$ cat src/rtl/alu_share_arbiter.sv
// Round-robin front end that lets two requesters share one 16-bit ALU.
// Operands are registered and held for the op's execute time. The result is then returned under a valid/ready handshake.
module alu_share_arbiter #(
  parameter int unsigned MUL_CYCLES = 2
) (
  input  logic        clk,
  input  logic        reset,
  input  logic        req0_valid,
  output logic        req0_ready,
  input  logic [2:0]  req0_op,
  input  logic [15:0] req0_a,
  input  logic [15:0] req0_b,
  input  logic        req1_valid,
  output logic        req1_ready,
  input  logic [2:0]  req1_op,
  input  logic [15:0] req1_a,
  input  logic [15:0] req1_b,
  output logic [15:0] alu_in1,
  output logic [15:0] alu_in2,
  output logic [2:0]  alu_control,
  input  logic [15:0] alu_res,
  input  logic        zero,
  output logic        rsp_valid,
  input  logic        rsp_ready,
  output logic        rsp_id,
  output logic [15:0] rsp_res,
  output logic        rsp_zero,
  output logic        busy
);

  typedef enum logic [1:0] {
    IDLE = 2'd0,
    EXEC = 2'd1,
    RESP = 2'd2
  } state_t;

  localparam logic [2:0] OP_MUL   = 3'b101;
  localparam logic [3:0] MUL_LOAD = 4'(MUL_CYCLES - 1);

  state_t      state_q, state_d;
  logic        last_grant_q, last_grant_d;
  logic [3:0]  cnt_q, cnt_d;
  logic [15:0] alu_in1_q, alu_in1_d;
  logic [15:0] alu_in2_q, alu_in2_d;
  logic [2:0]  alu_control_q, alu_control_d;
  logic        rsp_valid_q, rsp_valid_d;
  logic        rsp_id_q, rsp_id_d;
  logic [15:0] rsp_res_q, rsp_res_d;
  logic        rsp_zero_q, rsp_zero_d;

  logic        grant;
  logic        accept;
  logic [2:0]  sel_op;
  logic [15:0] sel_a;
  logic [15:0] sel_b;

  // On a conflict, the port that did not win last time gets the grant.
  always_comb begin
    grant = 1'b0;
    if (req0_valid && req1_valid) begin
      grant = ~last_grant_q;
    end else if (req1_valid) begin
      grant = 1'b1;
    end
  end

  assign accept     = (state_q == IDLE) && (req0_valid || req1_valid);
  assign req0_ready = accept && !grant;
  assign req1_ready = accept && grant;

  assign sel_op = grant ? req1_op : req0_op;
  assign sel_a  = grant ? req1_a  : req0_a;
  assign sel_b  = grant ? req1_b  : req0_b;

  always_comb begin
    state_d       = state_q;
    last_grant_d  = last_grant_q;
    cnt_d         = cnt_q;
    alu_in1_d     = alu_in1_q;
    alu_in2_d     = alu_in2_q;
    alu_control_d = alu_control_q;
    rsp_valid_d   = rsp_valid_q;
    rsp_id_d      = rsp_id_q;
    rsp_res_d     = rsp_res_q;
    rsp_zero_d    = rsp_zero_q;

    case (state_q)
      IDLE: begin
        if (accept) begin
          alu_in1_d     = sel_a;
          alu_in2_d     = sel_b;
          alu_control_d = sel_op;
          rsp_id_d      = grant;
          last_grant_d  = grant;
          cnt_d         = (sel_op == OP_MUL) ? MUL_LOAD : 4'd0;
          state_d       = EXEC;
        end
      end
      EXEC: begin
        if (cnt_q != 4'd0) begin
          cnt_d = cnt_q - 4'd1;
        end else begin
          rsp_res_d   = alu_res;
          rsp_zero_d  = zero;
          rsp_valid_d = 1'b1;
          state_d     = RESP;
        end
      end
      RESP: begin
        if (rsp_ready) begin
          rsp_valid_d = 1'b0;
          state_d     = IDLE;
        end
      end
      default: begin
        state_d = IDLE;
      end
    endcase
  end

  // last_grant resets to 1 so that port 0 wins the first conflict.
  always_ff @(posedge clk or posedge reset) begin
    if (reset) begin
      state_q       <= IDLE;
      last_grant_q  <= 1'b1;
      cnt_q         <= 4'd0;
      alu_in1_q     <= 16'd0;
      alu_in2_q     <= 16'd0;
      alu_control_q <= 3'b000;
      rsp_valid_q   <= 1'b0;
      rsp_id_q      <= 1'b0;
      rsp_res_q     <= 16'd0;
      rsp_zero_q    <= 1'b0;
    end else begin
      state_q       <= state_d;
      last_grant_q  <= last_grant_d;
      cnt_q         <= cnt_d;
      alu_in1_q     <= alu_in1_d;
      alu_in2_q     <= alu_in2_d;
      alu_control_q <= alu_control_d;
      rsp_valid_q   <= rsp_valid_d;
      rsp_id_q      <= rsp_id_d;
      rsp_res_q     <= rsp_res_d;
      rsp_zero_q    <= rsp_zero_d;
    end
  end

  assign alu_in1     = alu_in1_q;
  assign alu_in2     = alu_in2_q;
  assign alu_control = alu_control_q;
  assign rsp_valid   = rsp_valid_q;
  assign rsp_id      = rsp_id_q;
  assign rsp_res     = rsp_res_q;
  assign rsp_zero    = rsp_zero_q;
  assign busy        = (state_q != IDLE);

endmodule

$ cat config.mk
export PLATFORM = asap7
export DESIGN_NAME = alu_share_arbiter
export DESIGN_NICKNAME = d
export VERILOG_FILES = /design/src/rtl/alu_share_arbiter.sv
export SDC_FILE = /design/constraint.sdc
export NUM_CORES = 1
export LEC_CHECK = 0
export ABC_AREA = 1
export BUFFER_PORTS_ARGS = -buffer_cell BUFx4_ASAP7_75t_R
export CORE_AREA = 3 3 10.9 17
export CORNER = BC
export CTS_CLUSTER_DIAMETER = 5
export DETAILED_ROUTE_END_ITERATION = 16
export DIE_AREA = 0 0 13.9 20
export GPL_TIMING_DRIVEN = 0
export PLACE_DENSITY = 0.77
export SYNTH_ARGS = -nofsm -noshare
export SYNTH_HDL_FRONTEND = slang
export SYNTH_SLANG_ARGS = --single-unit
$ cat constraint.sdc
# times in ps, capacitances in fF
create_clock -name clk -period 215 [get_ports clk]
set_clock_uncertainty 20 [all_clocks]
set_input_delay 43 -clock clk [delete_from_list [all_inputs] [get_ports clk]]
set_output_delay 43 -clock clk [all_outputs]
set_load 3 [all_outputs]
# ---- Yosys cells after proc, flatten, opt, wreduce, memory -nomap -nowiden
# Cells that the tools add are included.
# W data, S select, Z words.
dict set report totals {
  register_bits 61
  in_bits 92
  out_inout_bits 57
  wordCells 52
}
dict set report classes {
  addsub 1
  eq_ne 7
  n_mux 16
  n_bitwise 2
  reduce_logical 16
}
# op n
set ops {}
lappend ops {{$mux W16} 2}
lappend ops {{$reduce_and A3 Y1} 3}
lappend ops {{$mux W4} 2}
lappend ops {{$ne A2 B2 Y1 const B} 4}
lappend ops {{$pmux W4 S2} 1}
lappend ops {{$mux W2} 3}
lappend ops {{$pmux W2 S3} 1}
lappend ops {{$reduce_bool A2 Y1} 3}
lappend ops {{$mux W1} 5}
lappend ops {{$logic_and A1 B1 Y1} 4}
lappend ops {{$reduce_and A2 Y1} 2}
lappend ops {{$reduce_bool A4 Y1} 1}
lappend ops {{$sub A4 B1 Y4 const B} 1}
lappend ops {{$eq A3 B3 Y1 const B} 1}
lappend ops {{$mux W3} 1}
lappend ops {{$eq A2 B1 Y1 const B} 1}
lappend ops {{$eq A2 B2 Y1 const B} 1}
lappend ops {{$logic_not A2 Y1} 1}
lappend ops {{$not A1 Y1} 2}
lappend ops {{$pmux W1 S2} 1}
lappend ops {{$logic_not A1 Y1} 1}
lappend ops {{$logic_or A1 B1 Y1} 1}

# ---- Logic depth before layout (Yosys ltp)
# Gate-level depths: netlist of the first run.
dict set report depth {
  ltp_word 7
  depth_mapped 8
  mapped_depth_nobuf 7
}

# ---- Worst setup path before layout of the first run
# Ideal clock, no wire load.
dict set report synth_timing {
  kind {register -> output}
  start {register state_q[1]}
  end {output req1_ready}
  t_arrival_ps 134.3
  required_ps 152.0
  slack_ps 17.7
  stages_incl_launch_ff 6
  path_buffers 1
  cell_sequence {DFFASRHQNx1 -> NAND2x2 -> AOI21x1 -> BUFx6f -> NAND2x2 -> INVx3}
}
dict set report synth_between {
  elab_chain_cells 3
}
# element line
set synth_lines {}
lappend synth_lines {{start, declared} 40} ;# state_t state_q, state_d;
lappend synth_lines {{start signal, assigned} 135} ;# state_q <= state_d;
lappend synth_lines {{$logic_not A2 Y1} 67} ;# assign accept = (state_q == IDLE) && (req0_valid || req1_valid);
lappend synth_lines {{$logic_and A1 B1 Y1} 67}
lappend synth_lines {{$logic_and A1 B1 Y1} 69} ;# assign req1_ready = accept && grant;
lappend synth_lines {{end, declared} 14} ;# output logic req1_ready,
# No other way between the ends.

# ---- Final worst setup path of the first run
dict set report layout_timing {
  start {register state_q[0]}
  end {output req1_ready}
}
# The elaborated chain is that of the path after synthesis.

==> results by group, run 1 <==
Run status
  – Status: finished, violations left
  – Failing checks: setup timing

Power
  – VDD IR max: 7360 uV
  – Switch Pwr: 1.09 mW
  – Logic pwr share: 58.4%
  – Total power divided by cell area: 39100 mW/mm^2
  – Switching share of power: 38.3%
  – Total power: 2.84 mW
  – Clock power frac: 10.9%
  – Sequential fraction of design power: 30.7%
  – Lkg Pwr: 38.1 nW
  – Internal: 1.75 mW

Place
  – Setup WS pre-CTS: -13.7 ps
  – Final GP Congestion: 0.541
  – Dpl cells: 667
  – DP Area: 68.5 sq um
  – HPWL Detailed: 1200 um
  – Buffers added on ports: 148

Cells and area
  – Layout Cells excl Fill: 712
  – Reg area: 23.1 sq um
  – Number of filler cells placed in the layout: 574
  – Nets: 701
  – Multi-input gate area: 19.4 sq um
  – Core Util, Final: 68.6%
  – Syn-to-layout area delta: 51.7%
  – Antenna diodes: 0
  – Ratio of cells with drive above 1 in the final layout: 44.3%
  – Fin area: 72.6 sq um

Worst setup path
  – Cell breakdown of the critical path: NAND2x2, AOI21x1, BUFx6f, NAND2x2, INVx3, BUFx6f
  – Worst Setup Start Kind: register
  – Critical path's slowest cell: DFFASRHQNx1
  – Slowest stage delay, CP: 49 ps
  – Crit path max fanout: 4
  – Crit path arrival time: 172 ps
  – CP bufs+invs: 3
  – Worst Reg-to-Reg Cells: 8
  – Worst R2R End: rsp_res[0]$_DFFE_PP0P_
  – RR Startpoint: state_q[0]$_DFFE_PP0P_
  – CP required: 152 ps
  – Top delay family on crit path: flip-flops
  – Setup CP Type: register to output pin
  – Worst setup EP type: output pin
  – Flop2flop setup slack: 11 ps

Synthesis
  – Post-synth ARST share: 100%
  – Yosys warns: 1
  – Largest cells by area after synthesis: DFFASRHQNx1 48%, AO21x1 12%, NAND2x1 6.9%, INVx1 6.1%, NOR2x1 5.9%
  – Mapped Cells: 359
  – Area of the mapped netlist: 47.8 sq um
  – Number of synthesized register bits: 61
  – Cell taking the most area after synthesis: DFFASRHQNx1
  – Register area share after synthesis: 48.3%
  – Synth cell count leaders: 67 x INVx1, 65 x AO21x1, 61 x DFFASRHQNx1
  – Library cells used by synthesis: 26
  – Synth top area share: 48.3%
  – Syn Area/Cell: 0.133 sq um
  – Top FF cell, synth: DFFASRHQNx1
  – Top-count cell post-synth: INVx1

Clock network
  – Deepest clock path buffer count: 2
  – Clock root buffer: BUFx4
  – Worst-Skew Late Latency: 44 ps
  – CTS Sinks: 61
  – CTS tree: done
  – CTS H-tree lvls: 3
  – TritonCTS Buffers: 9
  – Clock transition at path regs: 15 ps

Detailed routing
  – Wire length on M4: 206 um
  – Via Count: 3820
  – DRC violations left: 0
  – M2 WL: 360 um
  – Initial drt markers: 115
  – Drt pass-1 iters: 4
  – M3 WL post-DR: 652 um
  – Vias per cell: 5.37
  – Total Routed Length: 1430 um
  – Post-route ant nets: 0
  – Routed length per placed instance: 2.00 um

Timing
  – Final period util: 109%
  – RSZ-0062 raised after global routing: true
  – Slew Limit Fails: 0
  – Final-report setup violation count: 2
  – Min Tclk post-route: 235 ps
  – Fin. Hold Viols: 0
  – Worst slew margin: 38.1%
  – Fmax: 4.26 GHz
  – Hold Worst Slack: 5.10 ps
  – Final setup margin: -19.6 ps
  – Post-Route Setup TNS: -35.6 ps
  – Tightest Pin Transition: 198 ps

Die
  – Io pins: 149
  – Num rows: 50
  – Die area: 278 sq um
  – Die W: 13.9 um
  – Core area: 106 sq um
  – Effective utilization at floorplan: 45.3%
  – Die Span Y: 20 um

Global routing
  – All-Layer GR Usage: 6.22%
  – Largest net degree at the start of global routing: 62
  – Vias in the first global route: 4047
  – Global-route wire length before repair: 2150 um
  – Global route overflow: 0

Worst hold path
  – Hold EP: alu_in1[0]$_DFFE_PP0P_
  – Hold Path Origin: req1_a[0]
  – Hold Path Class: input pin to register
  – Hold path depth: 4

Flow run
  – Max Cap Viol: 0
[flip-flops by register name, summed over array words and instances (netlist names)]
name and count:
rsp_id 1, rsp_zero 1, alu_in1 16, alu_in2 16, state_q 2, last_grant_q 1, cnt_q 4, alu_control 3
rsp_valid 1, rsp_res 16
[power groups by stage]
stage,Combinational (mW),Clock [mW],Sequential [mW]
after floorplan,1.11,0,0.871
after global placement,1.61,0,0.884
after detailed placement,1.62,0,0.888
after CTS,1.68,0.314,0.873
after global routing,1.74,0.329,0.884
final,1.66,0.310,0.872
[area by class of cell]
| type | count | area share [%] |
|---|---|---|
| flip-flops and latches | 61 | 31.9 |
| plain buffers | 17 | 2.73 |
| clock inverters | 1 | 0.100 |
| well taps | 100 | 4.02 |
| inverters | 72 | 4.58 |
| tie cells | 61 | 3.68 |
| clock buffers | 13 | 2.03 |
| repair buffers | 179 | 24.2 |
| multi-input cells | 208 | 26.8 |
[how the worst max path moves through the flow]
stage                                       from          to  slack (ps)  cells past startpoint
after floorplan           state_q[1]$_DFFE_PP0P_  req1_ready          18                      5
after global placement                req0_valid  req0_ready         -14                      7
after detailed placement              req0_valid  req0_ready         -14                      7
after CTS                 state_q[0]$_DFFE_PP0P_  req1_ready         -21                      6
after global routing      state_q[0]$_DFFE_PP0P_  req1_ready         -30                      6
final                     state_q[0]$_DFFE_PP0P_  req1_ready         -20                      6
[worst reg2reg max path, stage delays in order, from the launching register on]
cell,delay [ps]
DFFASRHQNx1,49
BUFx3,21
INVx2,8
NAND2x2,10
INVx4,11
NAND3x2,19
BUFx6f,26
NAND2x1,11
OA21x2,17
[kinds of logic after synthesis]
group | Yosys count | synth area share (%)
AOI/OAI and AO/OA | 100 | 19.8
buffers and inverters | 89 | 11.0
DFF | 61 | 48.3
other | 1 | 0.0914
and+or+nand+nor | 108 | 20.7
[what timing repair did]
item	CTS	global route
resized for setup	6	0
pin swaps	3	0
hold buffers	24	0
setup endpoints to repair	2	2
setup buffers	7	0
endpoints found under the hold margin	23	0
[cell usage in the layout, fill, tap and decap left out, types with 2 or more instances in the layout]
cell type      n
BUFx4        155
INVx1         66
AO21x1        65
DFFASRHQNx1   61
TIEHIx1       61
NAND2x1       37
NOR2x1        32
BUFx2         32
AND2x2        28
OA21x2        20
BUFx3          9
OAI21x1        9
BUFx6f         8
AOI21x1        6
NAND2x2        4
INVx2          3
OR3x1          2
BUFx4f         2
INVx3          2
[layer usage]
metal  GRT usage (%)  vias up  share of wire (%)
M6                 0        0                  0
M5              5.36        0                 15
M2              8.64     1942                 25
M7                 0        -                  0
M1                 -     1532                  -
M4              4.82      110                 14
M3              12.1      236                 46
No activity file was read; power rests on OpenSTA's default activity.
==> inputs of run 2 (changes only) <==
Settings changed: CORE_AREA 3 3 10.9 17 to 3 3 14 13.1, CTS_CLUSTER_SIZE from default to 24, DIE_AREA 0 0 13.9 20 to 0 0 17 16.1.
==> run 2 against run 1 <==
The run still ends with setup timing unresolved; global-route usage shrank 0.19 points; cell count shrank 3.7%; setup slack improved by 2.9 ps; register-to-register slack got worse by 2 ps; critical path depth stayed put; design area shrank 0.52%; power is 1.6% higher; non-clock buffer count increased by 2; flip-flop and latch count unchanged; largest cell class unchanged; wire length decreased by 2.9%; clock power increased by 13%; clock-buffer cell count rose by 1; largest power group unchanged.
==> results by group, run 2 (synthesis results as in run 1) <==
Run status
  – Status: finished, violations left
  – Failing checks: setup timing

Worst setup path
  – Crit path max fanout: 4 (unchanged)
  – Worst Reg-to-Reg Cells: 7 (-1)
  – Crit path arrival time: 169 ps (-3 ps)
  – CP required: 152 ps (about the same)
  – Worst Setup Start Kind: register
  – Worst setup EP type: output pin
  – Setup CP Type: register to output pin

Detailed routing
  – Total Routed Length: 1390 um (-2.9%)
  – Via Count: 3888 (+1.8%)
  – Post-route ant nets: 0 (unchanged)
  – Drt pass-1 iters: 4 (unchanged)
  – DRC violations left: 0 (unchanged)
  – Routed length per placed instance: 2.02 um (+0.81%)
  – Vias per cell: 5.67 (+5.6%)
  – Initial drt markers: 61 (-47%)

Cells and area
  – Most frequent cells in the layout: 155 x BUFx4, 66 x INVx1, 65 x AO21x1
  – Nets: 703 (+0.29%)
  – Antenna diodes: 0 (unchanged)
  – Commonest non-fill, non-tap cell in the layout: BUFx4
  – Ratio of cells with drive above 1 in the final layout: 44.5% (+0.18 points)
  – Syn-to-layout area delta: 50.9%

Timing
  – Worst slew margin: 34.5% (-3.5 points)
  – Tightest Pin Transition: 209 ps (+11.4 ps)
  – Min Tclk post-route: 232 ps (-2.86 ps)
  – Post-Route Setup TNS: -33.5 ps (+2.09 ps)
  – Hold Worst Slack: 6.04 ps (+0.942 ps)
  – Fmax: 4.32 GHz (+1.2%)
  – RSZ-0062 raised after global routing: true
  – Fin. Hold Viols: 0 (unchanged)
  – Final period util: 108% (-1.3 points)
  – Slew Limit Fails: 0 (unchanged)
  – Final setup margin: -16.7 ps (+2.86 ps)
  – Final-report setup violation count: 2 (unchanged)

Clock network
  – Clock transition at path regs: 15 ps (about the same)
  – Deepest clock path buffer count: 2 (unchanged)
  – Clock root buffer: BUFx4
  – TritonCTS Buffers: 9 (unchanged)
  – CTS H-tree lvls: 3 (unchanged)
  – Worst-Skew Late Latency: 44 ps (about the same)
  – CTS tree: done
  – CTS Sinks: 61 (unchanged)

Die
  – Die W: 17 um (+22%)
  – Die Span Y: 16.1 um (-19%)
  – Core area: 107 sq um (+0.80%)
  – Effective utilization at floorplan: 44.9% (-0.36 points)
  – Num rows: 36 (-28%)
  – Io pins: 149 (unchanged)
  – Die area: 274 sq um (-1.5%)

Global routing
  – Vias in the first global route: 3750 (-7.3%)
  – Global route overflow: 0 (unchanged)
  – Largest net degree at the start of global routing: 62 (unchanged)
  – Global-route wire length before repair: 2070 um (-3.9%)
  – All-Layer GR Usage: 6.03% (-0.19 points)

Worst hold path
  – Hold path depth: 4 (unchanged)
  – Hold Path Class: input pin to register

Flow run
  – Max Cap Viol: 0 (unchanged)

Place
  – Final GP Congestion: 0.536 (-1.1%)
  – HPWL Detailed: 1130 um (-5.6%)
  – Setup WS pre-CTS: -15.6 ps (-1.97 ps)
  – Buffers added on ports: 148 (unchanged)

Power
  – Lkg Pwr: 38.5 nW (+1.2%)
  – Total power divided by cell area: 40000 mW/mm^2 (+2.1%)
  – VDD IR max: 17000 uV (+130%)
## run 2: path summary, 6_finish.rpt
kind / slack, ps / startpoint / endpoint
max: -17 / state_q[1]$_DFFE_PP0P_ / req1_ready
min: 6 / req1_a[15] / alu_in1[15]$_DFFE_PP0P_
max reg2reg: 9 / state_q[0]$_DFFE_PP0P_ / rsp_res[7]$_DFFE_PP0P_
min reg2reg: 19 / alu_control[0]$_DFFE_PP0P_ / alu_control[0]$_DFFE_PP0P_
max in group asynchronous: 65 / reset / last_grant_q$_DFFE_PP1P_
min in group asynchronous: 23 / reset / rsp_res[6]$_DFFE_PP0P_
## run 2: final cells by class
cell class	count	area, sq um
multi-input combinational	208	19.4
tap	72	2.10
buffer	17	1.98
fill	580	34.4
tie	61	2.67
sequential	61	23.1
clock buffer	14	1.81
inverter	72	3.32
timing repair buffer	181	17.7
## run 2: per-stage QoR
step / utilization, % / cells / total power, mW / instance area (sq um)
after detailed placement: 63.5 / 639 / 2.51 / 67.7
after global placement: 63.5 / 639 / 2.49 / 67.7
after CTS: 67.5 / 683 / 2.90 / 71.9
after global routing: 67.7 / 686 / 3.00 / 72.2
final: 67.7 / 686 / 2.88 / 72.2
after floorplan: - / 419 / 1.98 / 50.5
## run 2: layer usage
layer	global-route usage (%)	routed length, um	vias to the layer above	part of all wire, %
M1	-	-	1536	-
M5	4.73	173	0	12
M4	4.93	239	99	17
M2	10.8	426	1995	31
M6	0	0	0	0
M7	0	0	-	0
M3	9.92	547	258	39
## run 2: worst max-delay path, stage by stage (launching register included)
cell and delay [ps]:
DFFASRHQNx1 50, NAND2x2 15, AOI21x1 11, BUFx6f 17, NAND2x2 11, INVx3 6
BUFx6f 13
## run 2: report_power, final
group	internal [mW]	total, mW	switching [mW]
clock network	0.209	0.351	0.142
logic	0.865	1.66	0.796
registers	0.724	0.872	0.147
## run 2: repair_timing
action | in CTS | in global routing
hold endpoints to repair | 23 | 0
hold buffers | 24 | 0
gates cloned | 0 | 0
setup buffers | 6 | 3
gates resized for setup | 6 | 0
pin swaps | 3 | 2
endpoints found under the setup margin | 2 | 2
==> inputs of run 3 (changes only) <==
Settings changed: CORE_AREA 3 3 14 13.1 to 3 3 13.9 13, CTS_BUF_LIST from default to BUFx4_ASAP7_75t_R, DIE_AREA 0 0 17 16.1 to 0 0 16.9 16, HOLD_SLACK_MARGIN from default to 12.0, PLACE_DENSITY 0.77 to 0.78.
==> run 3 against run 2 <==
The flow still finishes with violations (setup timing); cell count increased by 8.0%; critical path depth unchanged; worst hold slack improved by 8.4 ps; die area decreased by 1.2%; register-to-register slack improved by 2 ps; sequential share of layout area decreased by 1.4 points; largest cell class is now non-clock buffers.
==> results by group, run 3 (synthesis results as in run 1) <==
Detailed routing
  – Routed length per placed instance: 1.97 um (-2.5%)
  – M3 WL post-DR: 632 um (+16%)
  – Via Count: 4130 (+6.2%)
  – Vias per cell: 5.57 (-1.7%)
  – Top layer used by detailed routing: M5
  – Wire length on M4: 241 um (+0.84%)
  – Initial drt markers: 89 (+46%)
  – Drt pass-1 iters: 4 (unchanged)
  – Total Routed Length: 1460 um (+5.3%)
  – M2 WL: 430 um (+0.94%)
  – Post-route ant nets: 0 (unchanged)
  – DRC violations left: 0 (unchanged)

Flow run
  – Max Cap Viol: 0 (unchanged)

Timing
  – Final setup margin: -21.4 ps (-4.65 ps)
  – Min Tclk post-route: 236 ps (+4.65 ps)
  – Fin. Hold Viols: 0 (unchanged)
  – Hold Worst Slack: 14.4 ps (+8.41 ps)
  – Final-report setup violation count: 2 (unchanged)
  – RSZ-0062 raised after global routing: true
  – Slew Limit Fails: 0 (unchanged)
  – Final period util: 110% (+2.2 points)
  – Fmax: 4.23 GHz (-2.0%)
  – Worst slew margin: 30.7% (-3.8 points)
  – Tightest Pin Transition: 222 ps (+12.3 ps)

Worst setup path
  – Worst setup EP type: output pin
  – Flop2flop setup slack: 11 ps (+2 ps)
  – Worst Reg-to-Reg Cells: 8 (+1)
  – Setup CP Type: register to output pin
  – Crit path arrival time: 173 ps (+5 ps)
  – RR Startpoint: state_q[0]$_DFFE_PP0P_
  – Worst Setup Start Kind: register
  – Worst R2R End: rsp_res[2]$_DFFE_PP0P_
  – CP required: 152 ps (about the same)
  – Crit path max fanout: 4 (unchanged)

Die
  – Io pins: 149 (unchanged)
  – Die area: 270 sq um (-1.2%)
  – Die W: 16.9 um (-0.59%)
  – Num rows: 36 (unchanged)
  – Effective utilization at floorplan: 45.3% (+0.45 points)
  – Core area: 106 sq um (-0.99%)
  – Die Span Y: 16 um (-0.62%)

Clock network
  – Clock root buffer: BUFx4
  – Clock transition at path regs: 15 ps (about the same)
  – Deepest clock path buffer count: 2 (unchanged)
  – CTS H-tree lvls: 3 (unchanged)
  – CTS tree: done
  – TritonCTS Buffers: 9 (unchanged)
  – Worst-Skew Late Latency: 45 ps (about the same)
  – CTS Sinks: 61 (unchanged)

Cells and area
  – Ratio of cells with drive above 1 in the final layout: 49.0% (+4.6 points)
  – Antenna diodes: 0 (unchanged)
  – Syn-to-layout area delta: 57.9%
  – Most frequent cells in the layout: 155 x BUFx4, 87 x BUFx2, 66 x INVx1
  – Core Util, Final: 71.6% (+3.9 points)
  – Commonest non-fill, non-tap cell in the layout: BUFx4
  – Nets: 756 (+7.5%)

Place
  – Final GP Congestion: 0.539 (+0.73%)
  – HPWL Detailed: 1140 um (+1.4%)
  – Buffers added on ports: 148 (unchanged)

Worst hold path
  – Hold path depth: 4 (unchanged)
  – Hold Path Class: input pin to register
  – Hold EP: alu_control[1]$_DFFE_PP0P_
  – Hold Path Origin: req1_op[1]

Power
  – Total power: 2.84 mW (-1.4%)
  – VDD IR max: 14400 uV (-15%)
  – Total power divided by cell area: 37600 mW/mm^2 (-5.8%)
  – Lkg Pwr: 40.2 nW (+4.3%)

Global routing
  – Largest net degree at the start of global routing: 62 (unchanged)
  – Global route overflow: 0 (unchanged)
  – All-Layer GR Usage: 6.47% (+0.44 points)
  – Global-route wire length before repair: 2220 um (+7.5%)
  – Vias in the first global route: 4112 (+9.7%)

Run status
  – Status: finished, violations left
  – Failing checks: setup timing
run 3: layout make-up:
type	count	area [sq um]
fillers	563	30.0
flip-flops and latches	61	23.1
repair buffers	234	21.5
multi-input cells	208	19.4
inverters	72	3.32
tie cells	61	2.67
well taps	72	2.10
plain buffers	17	1.98
clock buffers	9	0.919
clock inverters	7	0.437
run 3: report_power, final:
group	internal (mW)	switching [mW]
registers	0.724	0.147
clock network	0.112	0.158
logic	0.893	0.809
run 3: per-layer routing:
metal,vias to the layer above,global-route usage [%]
M1,1644,-
M4,107,5.13
M6,0,0
M2,2105,10.9
M7,-,0
M3,274,11.8
M5,0,4.36
run 3: worst max path at each step:
stage                           startpoint         end  slack [ps]  cells past startpoint
floorplan           state_q[1]$_DFFE_PP0P_  req1_ready          18                      5
global placement                req0_valid  req0_ready         -13                      7
detailed placement              req0_valid  req0_ready         -12                      7
CTS                 state_q[1]$_DFFE_PP0P_  req1_ready         -23                      6
global route        state_q[1]$_DFFE_PP0P_  req1_ready         -29                      6
finish              state_q[0]$_DFFE_PP0P_  req1_ready         -21                      6
run 3: critical path: stages (launching register included):
cell,delay (ps)
DFFASRHQNx1,50
NAND2x2,15
AOI21x1,11
BUFx6f,18
NAND2x2,12
INVx3,7
BUFx6f,13
run 3: repair_timing:
action	CTS	global route
endpoints found under the setup margin	2	2
pin swaps	3	0
hold buffers	81	0
hold endpoints to repair	52	0
setup buffers	5	0
gates resized for setup	6	0
run 3: stage by stage:
stage | std cells | area [sq um] | setup slack [ps] | setup TNS, ps
floorplan | 419 | 50.5 | 17.7 | 0
global placement | 639 | 67.7 | -12.9 | -15.8
detailed placement | 639 | 67.7 | -12.5 | -17.0
CTS | 741 | 75.5 | -22.6 | -42.6
global route | 741 | 75.5 | -28.8 | -54.9
finish | 741 | 75.5 | -21.4 | -39.7
